===== src/rtl/axi_burst_master_if.sv =====
// Memory-bus channel bundle between axi_burst_master and the frame-memory slave:
// write address, write data, write response, read address and read data channels.
interface axi_burst_master_if #(
    parameter int ADDR_WIDTH = 32,
    parameter int DATA_WIDTH = 32
);
    logic [ADDR_WIDTH-1:0] awaddr;
    logic [7:0]            awlen;
    logic                  awvalid;
    logic                  awready;

    logic [DATA_WIDTH-1:0] wdata;
    logic                  wvalid;
    logic                  wlast;
    logic                  wready;

    logic [1:0]            bresp;
    logic                  bvalid;
    logic                  bready;

    logic [ADDR_WIDTH-1:0] araddr;
    logic [7:0]            arlen;
    logic                  arvalid;
    logic                  arready;

    logic [DATA_WIDTH-1:0] rdata;
    logic                  rvalid;
    logic                  rlast;
    logic                  rready;

    modport master (
        output awaddr, awlen, awvalid,
        input  awready,
        output wdata, wvalid, wlast,
        input  wready,
        input  bresp, bvalid,
        output bready,
        output araddr, arlen, arvalid,
        input  arready,
        input  rdata, rvalid, rlast,
        output rready
    );

    modport slave (
        input  awaddr, awlen, awvalid,
        output awready,
        input  wdata, wvalid, wlast,
        output wready,
        output bresp, bvalid,
        input  bready,
        input  araddr, arlen, arvalid,
        output arready,
        output rdata, rvalid, rlast,
        input  rready
    );
endinterface


===== src/rtl/axi_burst_master.sv =====
// Single-burst memory initiator: one local command becomes one read or write
// burst on the memory bus. Write beats stream in from wr_*, read beats stream
// out on rd_*, both as combinational pass-through.
// Optional watchdog: define AXI_MASTER_TIMEOUT_EN to abort a burst that sees no
// handshake on its active channel for TIMEOUT_CYCLES cycles.
//
// state   | meaning
// --------+---------------------------------------------------
// IDLE    | waiting for a command; cmd_ready high
// RD_ADDR | presenting araddr/arlen until arready
// RD_DATA | passing read beats from rdata to rd_data
// WR_ADDR | presenting awaddr/awlen until awready
// WR_DATA | passing write beats from wr_data to wdata
// WR_RESP | waiting for the write response
module axi_burst_master #(
    parameter int ADDR_WIDTH = 32,
    parameter int DATA_WIDTH = 32
`ifdef AXI_MASTER_TIMEOUT_EN
    ,
    parameter int TIMEOUT_CYCLES = 1024
`endif
) (
    input  logic                  clk,
    input  logic                  rst,

    input  logic                  cmd_valid,
    output logic                  cmd_ready,
    input  logic                  cmd_write,
    input  logic [ADDR_WIDTH-1:0] cmd_addr,
    input  logic [7:0]            cmd_len,

    input  logic [DATA_WIDTH-1:0] wr_data,
    input  logic                  wr_valid,
    output logic                  wr_ready,

    output logic [DATA_WIDTH-1:0] rd_data,
    output logic                  rd_valid,
    output logic                  rd_last,
    input  logic                  rd_ready,

    output logic                  done,
    output logic                  err,

    axi_burst_master_if.master    bus
);

    typedef enum logic [2:0] {
        IDLE    = 3'd0,
        RD_ADDR = 3'd1,
        RD_DATA = 3'd2,
        WR_ADDR = 3'd3,
        WR_DATA = 3'd4,
        WR_RESP = 3'd5
    } state_t;

    state_t                state_q, state_d;
    logic [ADDR_WIDTH-1:0] addr_q;
    logic [7:0]            len_q;
    logic [7:0]            cnt_q;
    logic                  err_q;
    logic                  done_q;

    logic                  is_last;
    logic                  ar_hs, r_hs, aw_hs, w_hs, b_hs;
    logic                  timeout;

`ifdef AXI_MASTER_TIMEOUT_EN
    localparam logic [15:0] WD_RELOAD = 16'(TIMEOUT_CYCLES - 1);
    logic [15:0]           wd_q;
    logic                  any_hs;
`endif

    assign is_last     = (cnt_q == len_q);
    assign bus.awaddr  = addr_q;
    assign bus.awlen   = len_q;
    assign bus.araddr  = addr_q;
    assign bus.arlen   = len_q;
    assign done        = done_q;
    assign err         = err_q;

    // State register
    always_ff @(posedge clk) begin
        if (rst) state_q <= IDLE;
        else     state_q <= state_d;
    end

    // Next-state, channel handshakes and combinational bus/stream outputs
    always_comb begin
        state_d     = state_q;
        cmd_ready   = 1'b0;
        wr_ready    = 1'b0;
        rd_data     = '0;
        rd_valid    = 1'b0;
        rd_last     = 1'b0;
        bus.awvalid = 1'b0;
        bus.wdata   = '0;
        bus.wvalid  = 1'b0;
        bus.wlast   = 1'b0;
        bus.bready  = 1'b0;
        bus.arvalid = 1'b0;
        bus.rready  = 1'b0;
        ar_hs       = 1'b0;
        r_hs        = 1'b0;
        aw_hs       = 1'b0;
        w_hs        = 1'b0;
        b_hs        = 1'b0;
        timeout     = 1'b0;
`ifdef AXI_MASTER_TIMEOUT_EN
        any_hs      = 1'b0;
`endif
        case (state_q)
            IDLE: begin
                cmd_ready = 1'b1;
                if (cmd_valid) state_d = cmd_write ? WR_ADDR : RD_ADDR;
            end
            RD_ADDR: begin
                bus.arvalid = 1'b1;
                ar_hs       = bus.arready;
                if (ar_hs) state_d = RD_DATA;
            end
            RD_DATA: begin
                bus.rready = rd_ready;
                rd_valid   = bus.rvalid;
                rd_data    = bus.rdata;
                rd_last    = is_last;
                r_hs       = bus.rvalid && rd_ready;
                if (r_hs && is_last) state_d = IDLE;
            end
            WR_ADDR: begin
                bus.awvalid = 1'b1;
                aw_hs       = bus.awready;
                if (aw_hs) state_d = WR_DATA;
            end
            WR_DATA: begin
                bus.wvalid = wr_valid;
                wr_ready   = bus.wready;
                bus.wdata  = wr_data;
                bus.wlast  = is_last;
                w_hs       = wr_valid && bus.wready;
                if (w_hs && is_last) state_d = WR_RESP;
            end
            WR_RESP: begin
                bus.bready = 1'b1;
                b_hs       = bus.bvalid;
                if (b_hs) state_d = IDLE;
            end
            default: state_d = IDLE;
        endcase
`ifdef AXI_MASTER_TIMEOUT_EN
        any_hs  = ar_hs || r_hs || aw_hs || w_hs || b_hs;
        timeout = (state_q != IDLE) && !any_hs && (wd_q == 16'd0);
        if (timeout) state_d = IDLE;
`endif
    end

    // Command capture, beat counting, completion pulse and burst status
    always_ff @(posedge clk) begin
        if (rst) begin
            addr_q <= '0;
            len_q  <= '0;
            cnt_q  <= '0;
            err_q  <= 1'b0;
            done_q <= 1'b0;
        end else begin
            done_q <= 1'b0;
            if (state_q == IDLE && cmd_valid) begin
                addr_q <= cmd_addr;
                len_q  <= cmd_len;
                cnt_q  <= '0;
                err_q  <= 1'b0;
            end
            if (r_hs) begin
                // rlast from the slave must agree with our own beat count
                if (bus.rlast != is_last) err_q <= 1'b1;
                if (is_last) done_q <= 1'b1;
                else         cnt_q  <= cnt_q + 8'd1;
            end
            if (w_hs && !is_last) cnt_q <= cnt_q + 8'd1;
            if (b_hs) begin
                err_q  <= bus.bresp[1];
                done_q <= 1'b1;
            end
            if (timeout) begin
                err_q  <= 1'b1;
                done_q <= 1'b1;
            end
        end
    end

`ifdef AXI_MASTER_TIMEOUT_EN
    // Watchdog down-counter: reloaded in IDLE and on any active-channel handshake
    always_ff @(posedge clk) begin
        if (rst || state_q == IDLE || any_hs) wd_q <= WD_RELOAD;
        else if (wd_q != 16'd0)               wd_q <= wd_q - 16'd1;
    end
`endif

endmodule


===== src/flat_wrapper.sv =====
// flat-port wrapper written by rule: the top's interface ports become plain ports
module axi_burst_master_flat 
#(
    parameter int ADDR_WIDTH = 32,
    parameter int DATA_WIDTH = 32

)
  (clk, rst, cmd_valid, cmd_ready, cmd_write, cmd_addr, cmd_len, wr_data, wr_valid, wr_ready, rd_data, rd_valid, rd_last, rd_ready, done, err, bus_awaddr, bus_awlen, bus_awvalid, bus_awready, bus_wdata, bus_wvalid, bus_wlast, bus_wready, bus_bresp, bus_bvalid, bus_bready, bus_araddr, bus_arlen, bus_arvalid, bus_arready, bus_rdata, bus_rvalid, bus_rlast, bus_rready);
  axi_burst_master_if #(.ADDR_WIDTH(ADDR_WIDTH), .DATA_WIDTH(DATA_WIDTH)) bus_i ();
  input  logic clk;
  input  logic rst;
  input  logic cmd_valid;
  output logic cmd_ready;
  input  logic cmd_write;
  input  logic [ADDR_WIDTH-1:0] cmd_addr;
  input  logic [7:0] cmd_len;
  input  logic [DATA_WIDTH-1:0] wr_data;
  input  logic wr_valid;
  output logic wr_ready;
  output logic [DATA_WIDTH-1:0] rd_data;
  output logic rd_valid;
  output logic rd_last;
  input  logic rd_ready;
  output logic done;
  output logic err;
  output wire logic [$bits(bus_i.awaddr)-1:0] bus_awaddr;
  output wire logic [$bits(bus_i.awlen)-1:0] bus_awlen;
  output wire logic [$bits(bus_i.awvalid)-1:0] bus_awvalid;
  input wire logic [$bits(bus_i.awready)-1:0] bus_awready;
  output wire logic [$bits(bus_i.wdata)-1:0] bus_wdata;
  output wire logic [$bits(bus_i.wvalid)-1:0] bus_wvalid;
  output wire logic [$bits(bus_i.wlast)-1:0] bus_wlast;
  input wire logic [$bits(bus_i.wready)-1:0] bus_wready;
  input wire logic [$bits(bus_i.bresp)-1:0] bus_bresp;
  input wire logic [$bits(bus_i.bvalid)-1:0] bus_bvalid;
  output wire logic [$bits(bus_i.bready)-1:0] bus_bready;
  output wire logic [$bits(bus_i.araddr)-1:0] bus_araddr;
  output wire logic [$bits(bus_i.arlen)-1:0] bus_arlen;
  output wire logic [$bits(bus_i.arvalid)-1:0] bus_arvalid;
  input wire logic [$bits(bus_i.arready)-1:0] bus_arready;
  input wire logic [$bits(bus_i.rdata)-1:0] bus_rdata;
  input wire logic [$bits(bus_i.rvalid)-1:0] bus_rvalid;
  input wire logic [$bits(bus_i.rlast)-1:0] bus_rlast;
  output wire logic [$bits(bus_i.rready)-1:0] bus_rready;
  assign bus_awaddr = bus_i.awaddr;
  assign bus_awlen = bus_i.awlen;
  assign bus_awvalid = bus_i.awvalid;
  assign bus_i.awready = bus_awready;
  assign bus_wdata = bus_i.wdata;
  assign bus_wvalid = bus_i.wvalid;
  assign bus_wlast = bus_i.wlast;
  assign bus_i.wready = bus_wready;
  assign bus_i.bresp = bus_bresp;
  assign bus_i.bvalid = bus_bvalid;
  assign bus_bready = bus_i.bready;
  assign bus_araddr = bus_i.araddr;
  assign bus_arlen = bus_i.arlen;
  assign bus_arvalid = bus_i.arvalid;
  assign bus_i.arready = bus_arready;
  assign bus_i.rdata = bus_rdata;
  assign bus_i.rvalid = bus_rvalid;
  assign bus_i.rlast = bus_rlast;
  assign bus_rready = bus_i.rready;
  axi_burst_master #(.ADDR_WIDTH(ADDR_WIDTH), .DATA_WIDTH(DATA_WIDTH)) u_core (.clk(clk), .rst(rst), .cmd_valid(cmd_valid), .cmd_ready(cmd_ready), .cmd_write(cmd_write), .cmd_addr(cmd_addr), .cmd_len(cmd_len), .wr_data(wr_data), .wr_valid(wr_valid), .wr_ready(wr_ready), .rd_data(rd_data), .rd_valid(rd_valid), .rd_last(rd_last), .rd_ready(rd_ready), .done(done), .err(err), .bus(bus_i));
endmodule

===== config.mk =====
export PLATFORM = ihp-sg13g2
export DESIGN_NAME = axi_burst_master_flat
export DESIGN_NICKNAME = d
export VERILOG_FILES = /design/src/rtl/axi_burst_master_if.sv /design/src/rtl/axi_burst_master.sv /design/src/flat_wrapper.sv
export SDC_FILE = /design/constraint.sdc
export NUM_CORES = 1
export LEC_CHECK = 0
export BUFFER_PORTS_ARGS = -buffer_cell sg13g2_buf_2
export CAP_MARGIN = 25
export CORE_MARGIN = 17
export CORE_UTILIZATION = 38
export CTS_CLUSTER_SIZE = 4
export DETAILED_ROUTE_END_ITERATION = 7
export PLACE_DENSITY = 0.74
export SYNTH_ARGS = -nofsm -noshare
export SYNTH_HDL_FRONTEND = slang
export SYNTH_SLANG_ARGS = --single-unit

===== constraint.sdc =====
create_clock -name clk -period 1.2 [get_ports clk]
set_input_delay 0.24 -clock clk [delete_from_list [all_inputs] [get_ports clk]]
set_output_delay 0.24 -clock clk [all_outputs]
set_load 0.02 [all_outputs]

==> results of run 1 <==
-- worst min-delay path, cell delays in order --
cell and delay [ps]:
buf_2 60, nand2_1 30, a21oi_1 50
-- cells in the mapped netlist (2+ instances only) --
master / number / area, µm²
xor2_1: 8 / 116
a221oi_1: 2 / 29.0
a21o_1: 3 / 38.1
nand3_1: 8 / 72.6
and2_1: 75 / 680
dfrbpq_1: 53 / 2600
a22oi_1: 5 / 54.2
or2_1: 2 / 18.1
nor4_1: 2 / 21.8
a21oi_1: 46 / 417
and3_1: 3 / 38.1
mux2_1: 5 / 90.7
and4_1: 2 / 29.0
nand4_1: 3 / 32.7
nand2b_1: 3 / 27.2
nor2_1: 10 / 72.6
nor3_1: 5 / 45.4
inv_1: 8 / 43.5
nand2_1: 91 / 660
buf_1: 64 / 464
nand3b_1: 5 / 63.5
buf_8: 2 / 47.2
o21ai_1: 4 / 36.3
-- timing repair --
| action | CTS | global route |
|---|---|---|
| endpoints found under the setup margin | 84 | 120 |
| hold buffers | 0 | 0 |
| gates resized for setup | 98 | 48 |
| setup buffers | 21 | 4 |
| pin swaps | 70 | 16 |
-- path summary, 6_finish.rpt --
path                            slack, ps                 start  cells after the start              endpoint
worst min-delay path                  180           cmd_addr[7]                      3  u_core.bus.araddr[7]
worst max-delay path                 -190     u_core.state_q[2]                      7              wr_ready
worst max register to register       -110     u_core.state_q[2]                      9       u_core.cnt_q[3]
worst min register to register        310  u_core.bus.araddr[9]                      2  u_core.bus.araddr[9]
-- registers in the layout, indices dropped and copies added (netlist names) --
name and count:
u_core.bus.araddr 32, u_core.bus.arlen 8, u_core.cnt_q 8, u_core.done 1, u_core.err 1, u_core.state_q 3
-- final cells by class --
class | count | area (µm²) | share of cell area
Clock inverter | 3 | 16.3 | 0.00159
Clock buffer | 9 | 131 | 0.0127
Multi-Input combinational cell | 285 | 2670 | 0.259
Tie cell | 53 | 385 | 0.0374
Inverter | 8 | 43.5 | 0.00424
Sequential cell | 53 | 2610 | 0.254
Timing Repair Buffer | 366 | 4430 | 0.431
-- power by group --
| group | internal (mW) | total (mW) | switching, mW |
|---|---|---|---|
| registers | 2.74 | 2.86 | 0.118 |
| clock network | 0.285 | 0.663 | 0.378 |
| logic | 1.41 | 2.83 | 1.42 |
-- stage by stage --
| step | instance area (µm²) | worst slack, ps | TNS (ps) |
|---|---|---|---|
| floorplan | 6130 | -5.97 | -11.9 |
| global placement | 8660 | 5.95 | 0 |
| detailed placement | 8670 | -66.0 | -591 |
| CTS | 10000 | -155 | -8030 |
| global route | 10300 | -274 | -16000 |
| finish | 10300 | -190 | -10680 |
-- routing by layer --
metal / part of all wire / vias to the layer above
Metal1: - / 2014
Metal2: 0.52 / 1733
Metal3: 0.45 / 88
Metal4: 0.026 / 0
Metal5: 0 / -
-- cell families (layout without fill, tap and decap cells) --
| logic type | count (synthesis) | count (layout) | share of synthesized area |
|---|---|---|---|
| flops | 53 | 53 | 0.452 |
| compound gates | 60 | 60 | 0.100 |
| xor+xnor | 8 | 8 | 0.0202 |
| simple gates | 212 | 212 | 0.313 |
| mux | 5 | 5 | 0.0158 |
| buf+inv | 75 | 386 | 0.0981 |
| other cells | 1 | 53 | 0.00126 |
==> impl_results.md, run 1 <==
- Final HPWL DP: 15600 µm
- Final Cycle Share: 1.16
- Filler cells: 727
- Pwr/cell area: 618 nW/µm²
- CP Max Fanout: 4
- Busiest grt layer: Metal2
- Commonest non-fill, non-tap cell in the layout: buf_2
- Area delta synth->final: 78.7%
- WHS: 176 ps
- Ys flop type: dfrbpq_1
- Nets: 894
- Syn Area/Cell: 13.9 µm²
- Grt ovf: 0
- Wirelength, routed: 21100 µm
- Antenna Cells: 0
- Iter 0 DRT Violations: 185
- CP arrival: 1150 ps
- Warnings from Yosys: 1
- CTS root buf: buf_4
- CP Cell Sequence: nor2b_2 -> buf_2 -> and2_2 -> buf_1 -> buf_8 -> and2_1 -> buf_2
- Routed WL per cell: 27.2 µm
- CP bufs+invs: 4
- Fraction of layout cells with a size suffix above 1: 0.463
- Port bufs: 272
- Grt Metal4 use: 0
- Die width: 157 µm
- Skew-Pair Late Insertion Delay: 230 ps
- Fmax achieved: 719 MHz
- First-pass GRT wire length: 29400 µm
- Global Route Metal2 Usage: 0.265
- Transition time of the tightest slew-check pin: 175 ps
- Leakage power: 388 nW
- CTS buffer count: 9
- Pins Over Slew Limit: 0
- Status: finished, violations left
- # IOs: 274
- Worst Slack Setup Final: -190 ps
- GR Util All Layers: 0.106
- Metal4 WL post-DR: 539 µm
- Number of global-route vias before repair: 3932
- Drt pass-1 iters: 4
- Synth Instances: 414
- Routed Antenna Nets: 0
- CP peak stage delay: 200 ps
- Drt drc: 0
- Count of final setup violators: 78
- #FFs+latches synth: 53
- Clock-pin slew on the worst setup and hold paths: 60 ps
- RSZ-0062 raised after global routing: yes
- Die Area: 24700 µm²
- Relative slew margins: 0.930
- Largest net degree at the start of global routing: 9
- FP Rows: 32
- Seq/Total Area, Yosys: 0.452
- Depth of the CTS H-tree: 3
- Max-fanout violation count: 0
- Placed Cells: 742
- Vias: 3835
- Failing checks: negative setup slack
- CP Class: flop to output pin
- Clock buffer depth: 2
- Core area: 14800 µm²
- WP data required: 960 ps
- Most frequent cells in the layout: buf_2 (231), nand2_1 (87), buf_8 (80), and2_1 (60), tiehi (53)
- Final Util: 0.694
- Antenna violations before repair: 0
- Sink Count: 53
- VDD IR max: 0.00864 V
- CTS tree: done
- Critical path launch point type: flop
- Routing usage on Metal3: 0.171
- Power Total: 6.35 mW
- Max-Cap Viols: 0
- Initial Util: 0.388
- Mapped Area: 5750 µm²
- Routed wl Metal3: 9600 µm
- DR vias/cell: 4.94
- CP top delay family: buffers and inverters
- Worst path slowest cell: dfrbpq_2
- Non-Filler Instances: 777
- Metal2 wire length: 11000 µm
- Hold Vio Cnt, Final: 0
- Hold Path Class: input pin to flop
- Crit path top cell by count: buf_2
- Worst Skew: 7.94 ps
- Count of different cell masters after synthesis: 28
- Die H: 157 µm
- CP endpoint kind: output pin
- Final min period: 1390 ps
- Tap Cells: 0
- GPL Wtd Cong: 0.608
Note: power is estimated with default switching activity, not from simulation.
==> run 2, diff against run 1 <==
--- a/config.mk
+++ b/config.mk
@@ -11,6 +11,7 @@
 export CORE_UTILIZATION = 38
 export CTS_CLUSTER_SIZE = 4
 export DETAILED_ROUTE_END_ITERATION = 7
+export MAX_ROUTING_LAYER = Metal4
 export PLACE_DENSITY = 0.74
 export SYNTH_ARGS = -nofsm -noshare
 export SYNTH_HDL_FRONTEND = slang
==> run 2 against run 1 <==
Compared with the run above: cell area unchanged; count of clock-buffer cells in the layout did not move; worst setup slack got worse by 5.5 ps; via count fell by 0.10%; first-iteration DRC count decreased by 1.6%; die area stayed put; critical path depth unchanged; highest routed layer unchanged; clock power about the same; final cell count unchanged; the run still ends with negative setup slack unresolved; clock skew about the same; global-route usage is 4.1 points higher; sequential share of layout area is the same.
==> impl_results.md, run 2 (synthesized netlist as in run 1, its figures left out) <==
- Routed Antenna Nets: 0
- Final Cycle Share: 1.16
- Power Total: 6.35 mW
- Count of final setup violators: 80
- Hold EP: u_core.bus.arlen[6]
- Final min period: 1400 ps
- CP arrival: 1160 ps
- Die width: 157 µm
- Max-fanout violation count: 0
- Nets: 894
- FP Rows: 32
- Pins Over Slew Limit: 0
- Register-to-register path setup slack: -110 ps
- Drt pass-1 iters: 4
- RSZ-0062 raised after global routing: yes
- Wirelength, routed: 21100 µm
- Hold Vio Cnt, Final: 0
- R2r worst-path depth: 9
- GPL Wtd Cong: 0.770
- FF-to-FF End: u_core.cnt_q[3]
- # IOs: 274
- Clock buffer depth: 2
- Grt ovf: 0
- Drt drc: 0
- Hold depth: 3
- Die H: 157 µm
- Worst Slack Setup Final: -196 ps
- CTS hold repair buffers: 0
- CP endpoint kind: output pin
- CP Max Fanout: 4
- Port bufs: 272
- Initial Util: 0.388
- Worst hold start: cmd_len[6]
- Die Area: 24700 µm²
- Skew-Pair Late Insertion Delay: 230 ps
- Metal4 WL post-DR: 604 µm
- Max-Cap Viols: 0
- Relative slew margins: 0.930
- CTS buffer count: 9
- Max reg flops: 32
- Worst reg2reg startpoint: u_core.state_q[2]
- Largest net degree at the start of global routing: 9
- CTS tree: done
- Commonest non-fill, non-tap cell in the layout: buf_2
- Critical path launch point type: flop
- Number of global-route vias before repair: 3966
- Post-route cell area: 10300 µm²
- Hold Path Class: input pin to flop
- Pwr/cell area: 618 nW/µm²
- GR Util All Layers: 0.147
- Leakage power: 388 nW
- First-pass GRT wire length: 29400 µm
- Fmax achieved: 717 MHz
- Transition time of the tightest slew-check pin: 177 ps
- Final HPWL DP: 15600 µm
- Depth of the CTS H-tree: 3
- Antenna Cells: 0
- Sink Count: 53
- Worst slack, placed: -66.0 ps
- DR vias/cell: 4.93
- Routed WL per cell: 27.2 µm
- Clock-pin slew on the worst setup and hold paths: 50 ps
- Most frequent cells in the layout: buf_2 (231), nand2_1 (87), buf_8 (80), and2_1 (60), tiehi (53)
- Metal2 wire length: 10900 µm
- Status: finished, violations left
- Placed inst area: 8670 µm²
- Antenna violations before repair: 0
- Failing checks: negative setup slack
- CP Class: flop to output pin
- Area delta synth->final: 78.7%
- Iter 0 DRT Violations: 182
- WP data required: 960 ps
- Vias: 3831
- Routed wl Metal3: 9600 µm
- Worst Skew: 7.72 ps
- CTS root buf: buf_4
- Core area: 14800 µm²
- VDD IR max: 0.00864 V
- Tap Cells: 0
- Fraction of layout cells with a size suffix above 1: 0.463
## run 2: report_power, final
part | switching [mW] | internal (mW)
Sequential | 0.117 | 2.74
Combinational | 1.42 | 1.41
Clock | 0.379 | 0.285
Total | 1.92 | 4.43
## run 2: layout make-up
cell class / count / area, µm²
inverter: 8 / 43.5
fill: 727 / 4530
timing repair buffer: 366 / 4430
clock buffer: 9 / 131
sequential: 53 / 2610
clock inverter: 3 / 16.3
tie: 53 / 385
multi-input combinational: 285 / 2670
## run 2: what timing repair did
action | 4_1_cts | 5_1_grt
resized for setup | 98 | 48
pin swaps | 70 | 16
setup buffers | 21 | 4
cloned | 0 | 0
setup endpoints to repair | 84 | 120
## run 2: worst max-delay path by stage
| stage | startpoint | endpoint | slack, ps | depth (start not counted) |
|---|---|---|---|---|
| floorplan | u_core.bus.arlen[7] | bus_wlast | -6 | 4 |
| global placement | u_core.cnt_q[6] | rd_last | 6 | 6 |
| detailed placement | u_core.cnt_q[6] | rd_last | -70 | 6 |
| CTS | u_core.state_q[2] | bus_wdata[12] | -150 | 7 |
| global route | u_core.state_q[2] | bus_wdata[19] | -270 | 7 |
| finish | u_core.state_q[2] | wr_ready | -200 | 7 |
## run 2: metrics by stage
stage               setup TNS, ps  utilization  instances  hold slack [ps]
CTS                         -8030        0.676        774              160
detailed placement           -591        0.585        742              300
global route               -16000        0.694        777              149
global placement                0        0.585        741              295
finish                     -10660        0.694        777              176
floorplan                   -11.9            -        466              323
## run 2: metal layers
metal   vias up  global-route usage  part of all wire
Metal5        -                   -                 0
Metal4        0                   0             0.029
Metal3       89               0.171              0.45
Metal2     1728               0.264              0.52
Metal1     2014                   -                 -
## run 2: critical path, stage by stage (launching register included)
cell      delay (ps)
dfrbpq_2         200
nor2b_2          100
buf_2             80
and2_2           150
buf_1            120
buf_8             80
and2_1            80
buf_2            110
==> run 3, diff against run 2 <==
--- a/config.mk
+++ b/config.mk
@@ -12,7 +12,8 @@
 export CTS_CLUSTER_SIZE = 4
 export DETAILED_ROUTE_END_ITERATION = 7
 export MAX_ROUTING_LAYER = Metal4
-export PLACE_DENSITY = 0.74
+export PLACE_DENSITY = 0.75
+export SKIP_LAST_GASP = 1
 export SYNTH_ARGS = -nofsm -noshare
 export SYNTH_HDL_FRONTEND = slang
 export SYNTH_SLANG_ARGS = --single-unit
==> constraint.sdc (replaced) <==
create_clock -name clk -period 1.6 [get_ports clk]
set_input_delay 0.32 -clock clk [delete_from_list [all_inputs] [get_ports clk]]
set_output_delay 0.32 -clock clk [all_outputs]
set_load 0.02 [all_outputs]
==> run 3 against run 2 <==
Compared with the run above: the run now ends clean; routed wire length fell by 13%; hold slack improved by 72 ps; flip-flop and latch count unchanged; clock skew decreased by 1.5 ps; critical endpoint is now rd_data[15]; largest power group unchanged; clock power is 25% lower.
==> impl_results.md, run 3 (synthesized netlist as in run 1, its figures left out) <==
- Grt ovf: 0
- RSZ-0062 raised after global routing: yes
- Routed Antenna Nets: 0
- CP Max Fanout: 8
- Initial Util: 0.388
- Clock buffer depth: 2
- DR vias/cell: 4.80
- Placed Cells: 709
- FP Rows: 32
- Max-Cap Viols: 0
- Final min period: 1480 ps
- Nets: 844
- Pwr/cell area: 491 nW/µm²
- Wirelength, routed: 18400 µm
- Sink Count: 53
- CP Class: flop to output pin
- WHS: 249 ps
- CTS tree: done
- Final Cycle Share: 0.928
- CP arrival: 1160 ps
- Drt pass-1 iters: 4
- CP endpoint kind: output pin
- VDD IR max: 0.00632 V
- Final HPWL DP: 16000 µm
- Core area: 14800 µm²
- Die H: 157 µm
- Max reg flops: 32
- Count of final setup violators: 0
- Antenna violations before repair: 0
- Antenna Cells: 0
- CTS buffer count: 9
- WP data required: 1280 ps
- Status: completed
- Vias: 3491
- Filler cells: 848
- # IOs: 274
- Relative slew margins: 0.867
- Commonest non-fill, non-tap cell in the layout: buf_2
- Die Area: 24700 µm²
- Worst Skew: 6.22 ps
- Tap Cells: 0
- Most frequent cells in the layout: buf_2 (277), nand2_1 (90), and2_1 (74), tiehi (53), dfrbpq_1 (52)
- CTS root buf: buf_4
- Transition time of the tightest slew-check pin: 333 ps
- Clock-pin slew on the worst setup and hold paths: 50 ps
- First-pass GRT wire length: 26400 µm
- Depth of the CTS H-tree: 3
- Max-fanout violation count: 0
- GPL Wtd Cong: 0.749
- Drt drc: 0
- Critical path launch point type: flop
- Area delta synth->final: 50.4%
- Final Util: 0.584
- Hold Vio Cnt, Final: 0
- Skew-Pair Late Insertion Delay: 230 ps
- Post-route cell area: 8650 µm²
- Hold Path Class: input pin to flop
- Iter 0 DRT Violations: 131
- Die width: 157 µm
- Largest net degree at the start of global routing: 9
- GR Util All Layers: 0.132
- Fmax achieved: 674 MHz
- Number of global-route vias before repair: 3693
- Port bufs: 272
- Routed WL per cell: 25.3 µm
- Power Total: 4.24 mW
- Non-Filler Instances: 727
- Fraction of layout cells with a size suffix above 1: 0.410
- Pins Over Slew Limit: 0
- Placed inst area: 8420 µm²
- Leakage power: 435 nW
[run 3: changes by cell type in the layout (fill, tap and decap cells not counted), sizes merged]
cell / before / now
buf: 375 / 325
[run 3: where the power goes]
| group | switching (mW) | internal, mW |
|---|---|---|
| clock | 0.287 | 0.213 |
| sequential | 0.109 | 2.05 |
| combinational | 0.926 | 0.656 |
[run 3: final timing paths]
kind | startpoint | end | slack, ps | cells after the start
max | u_core.state_q[0] | rd_data[15] | 120 | 6
min | rst | u_core.state_q[1] | 250 | 2
max reg2reg | u_core.state_q[2] | u_core.cnt_q[7] | 160 | 6
min reg2reg | u_core.bus.araddr[16] | u_core.bus.araddr[16] | 310 | 2
[run 3: layout make-up]
class	count	area (µm²)	area share
repair buffers	316	2860	0.331
multi-input cells	285	2610	0.302
flip-flops and latches	53	2600	0.301
tie cells	53	385	0.0445
clock buffers	9	131	0.0151
inverters	8	45.4	0.00525
clock inverters	3	16.3	0.00189
[run 3: timing repair]
action / 4_1_cts / 5_1_grt
endpoints found under the setup margin: 2 / 50
gates cloned: 0 / 0
resized for setup: 3 / 6
setup buffers: 0 / 6
pin swaps: 0 / 2
hold buffers: 0 / 0
[run 3: per-layer routing]
layer | wire length, µm | global-route usage | vias to the layer above | part of all wire
Metal2 | 8540 | 0.214 | 1525 | 0.46
Metal4 | 337 | 0.00352 | 0 | 0.018
Metal3 | 9500 | 0.168 | 54 | 0.52
Metal1 | - | - | 1912 | -
Metal5 | 0 | - | - | 0
[run 3: metrics by stage]
stage	setup slack, ps	TNS (ps)
final	116	0
after global routing	-15.7	-15.7
after CTS	33.1	0
after detailed placement	133	0
after global placement	198	0
after floorplan	314	0
[run 3: worst max-delay path, cell delays in order, from the launching register on]
cell      delay [ps]
dfrbpq_2         220
nor2_2            80
and2_2           170
buf_1             90
buf_1            140
and2_1           120
buf_2            100
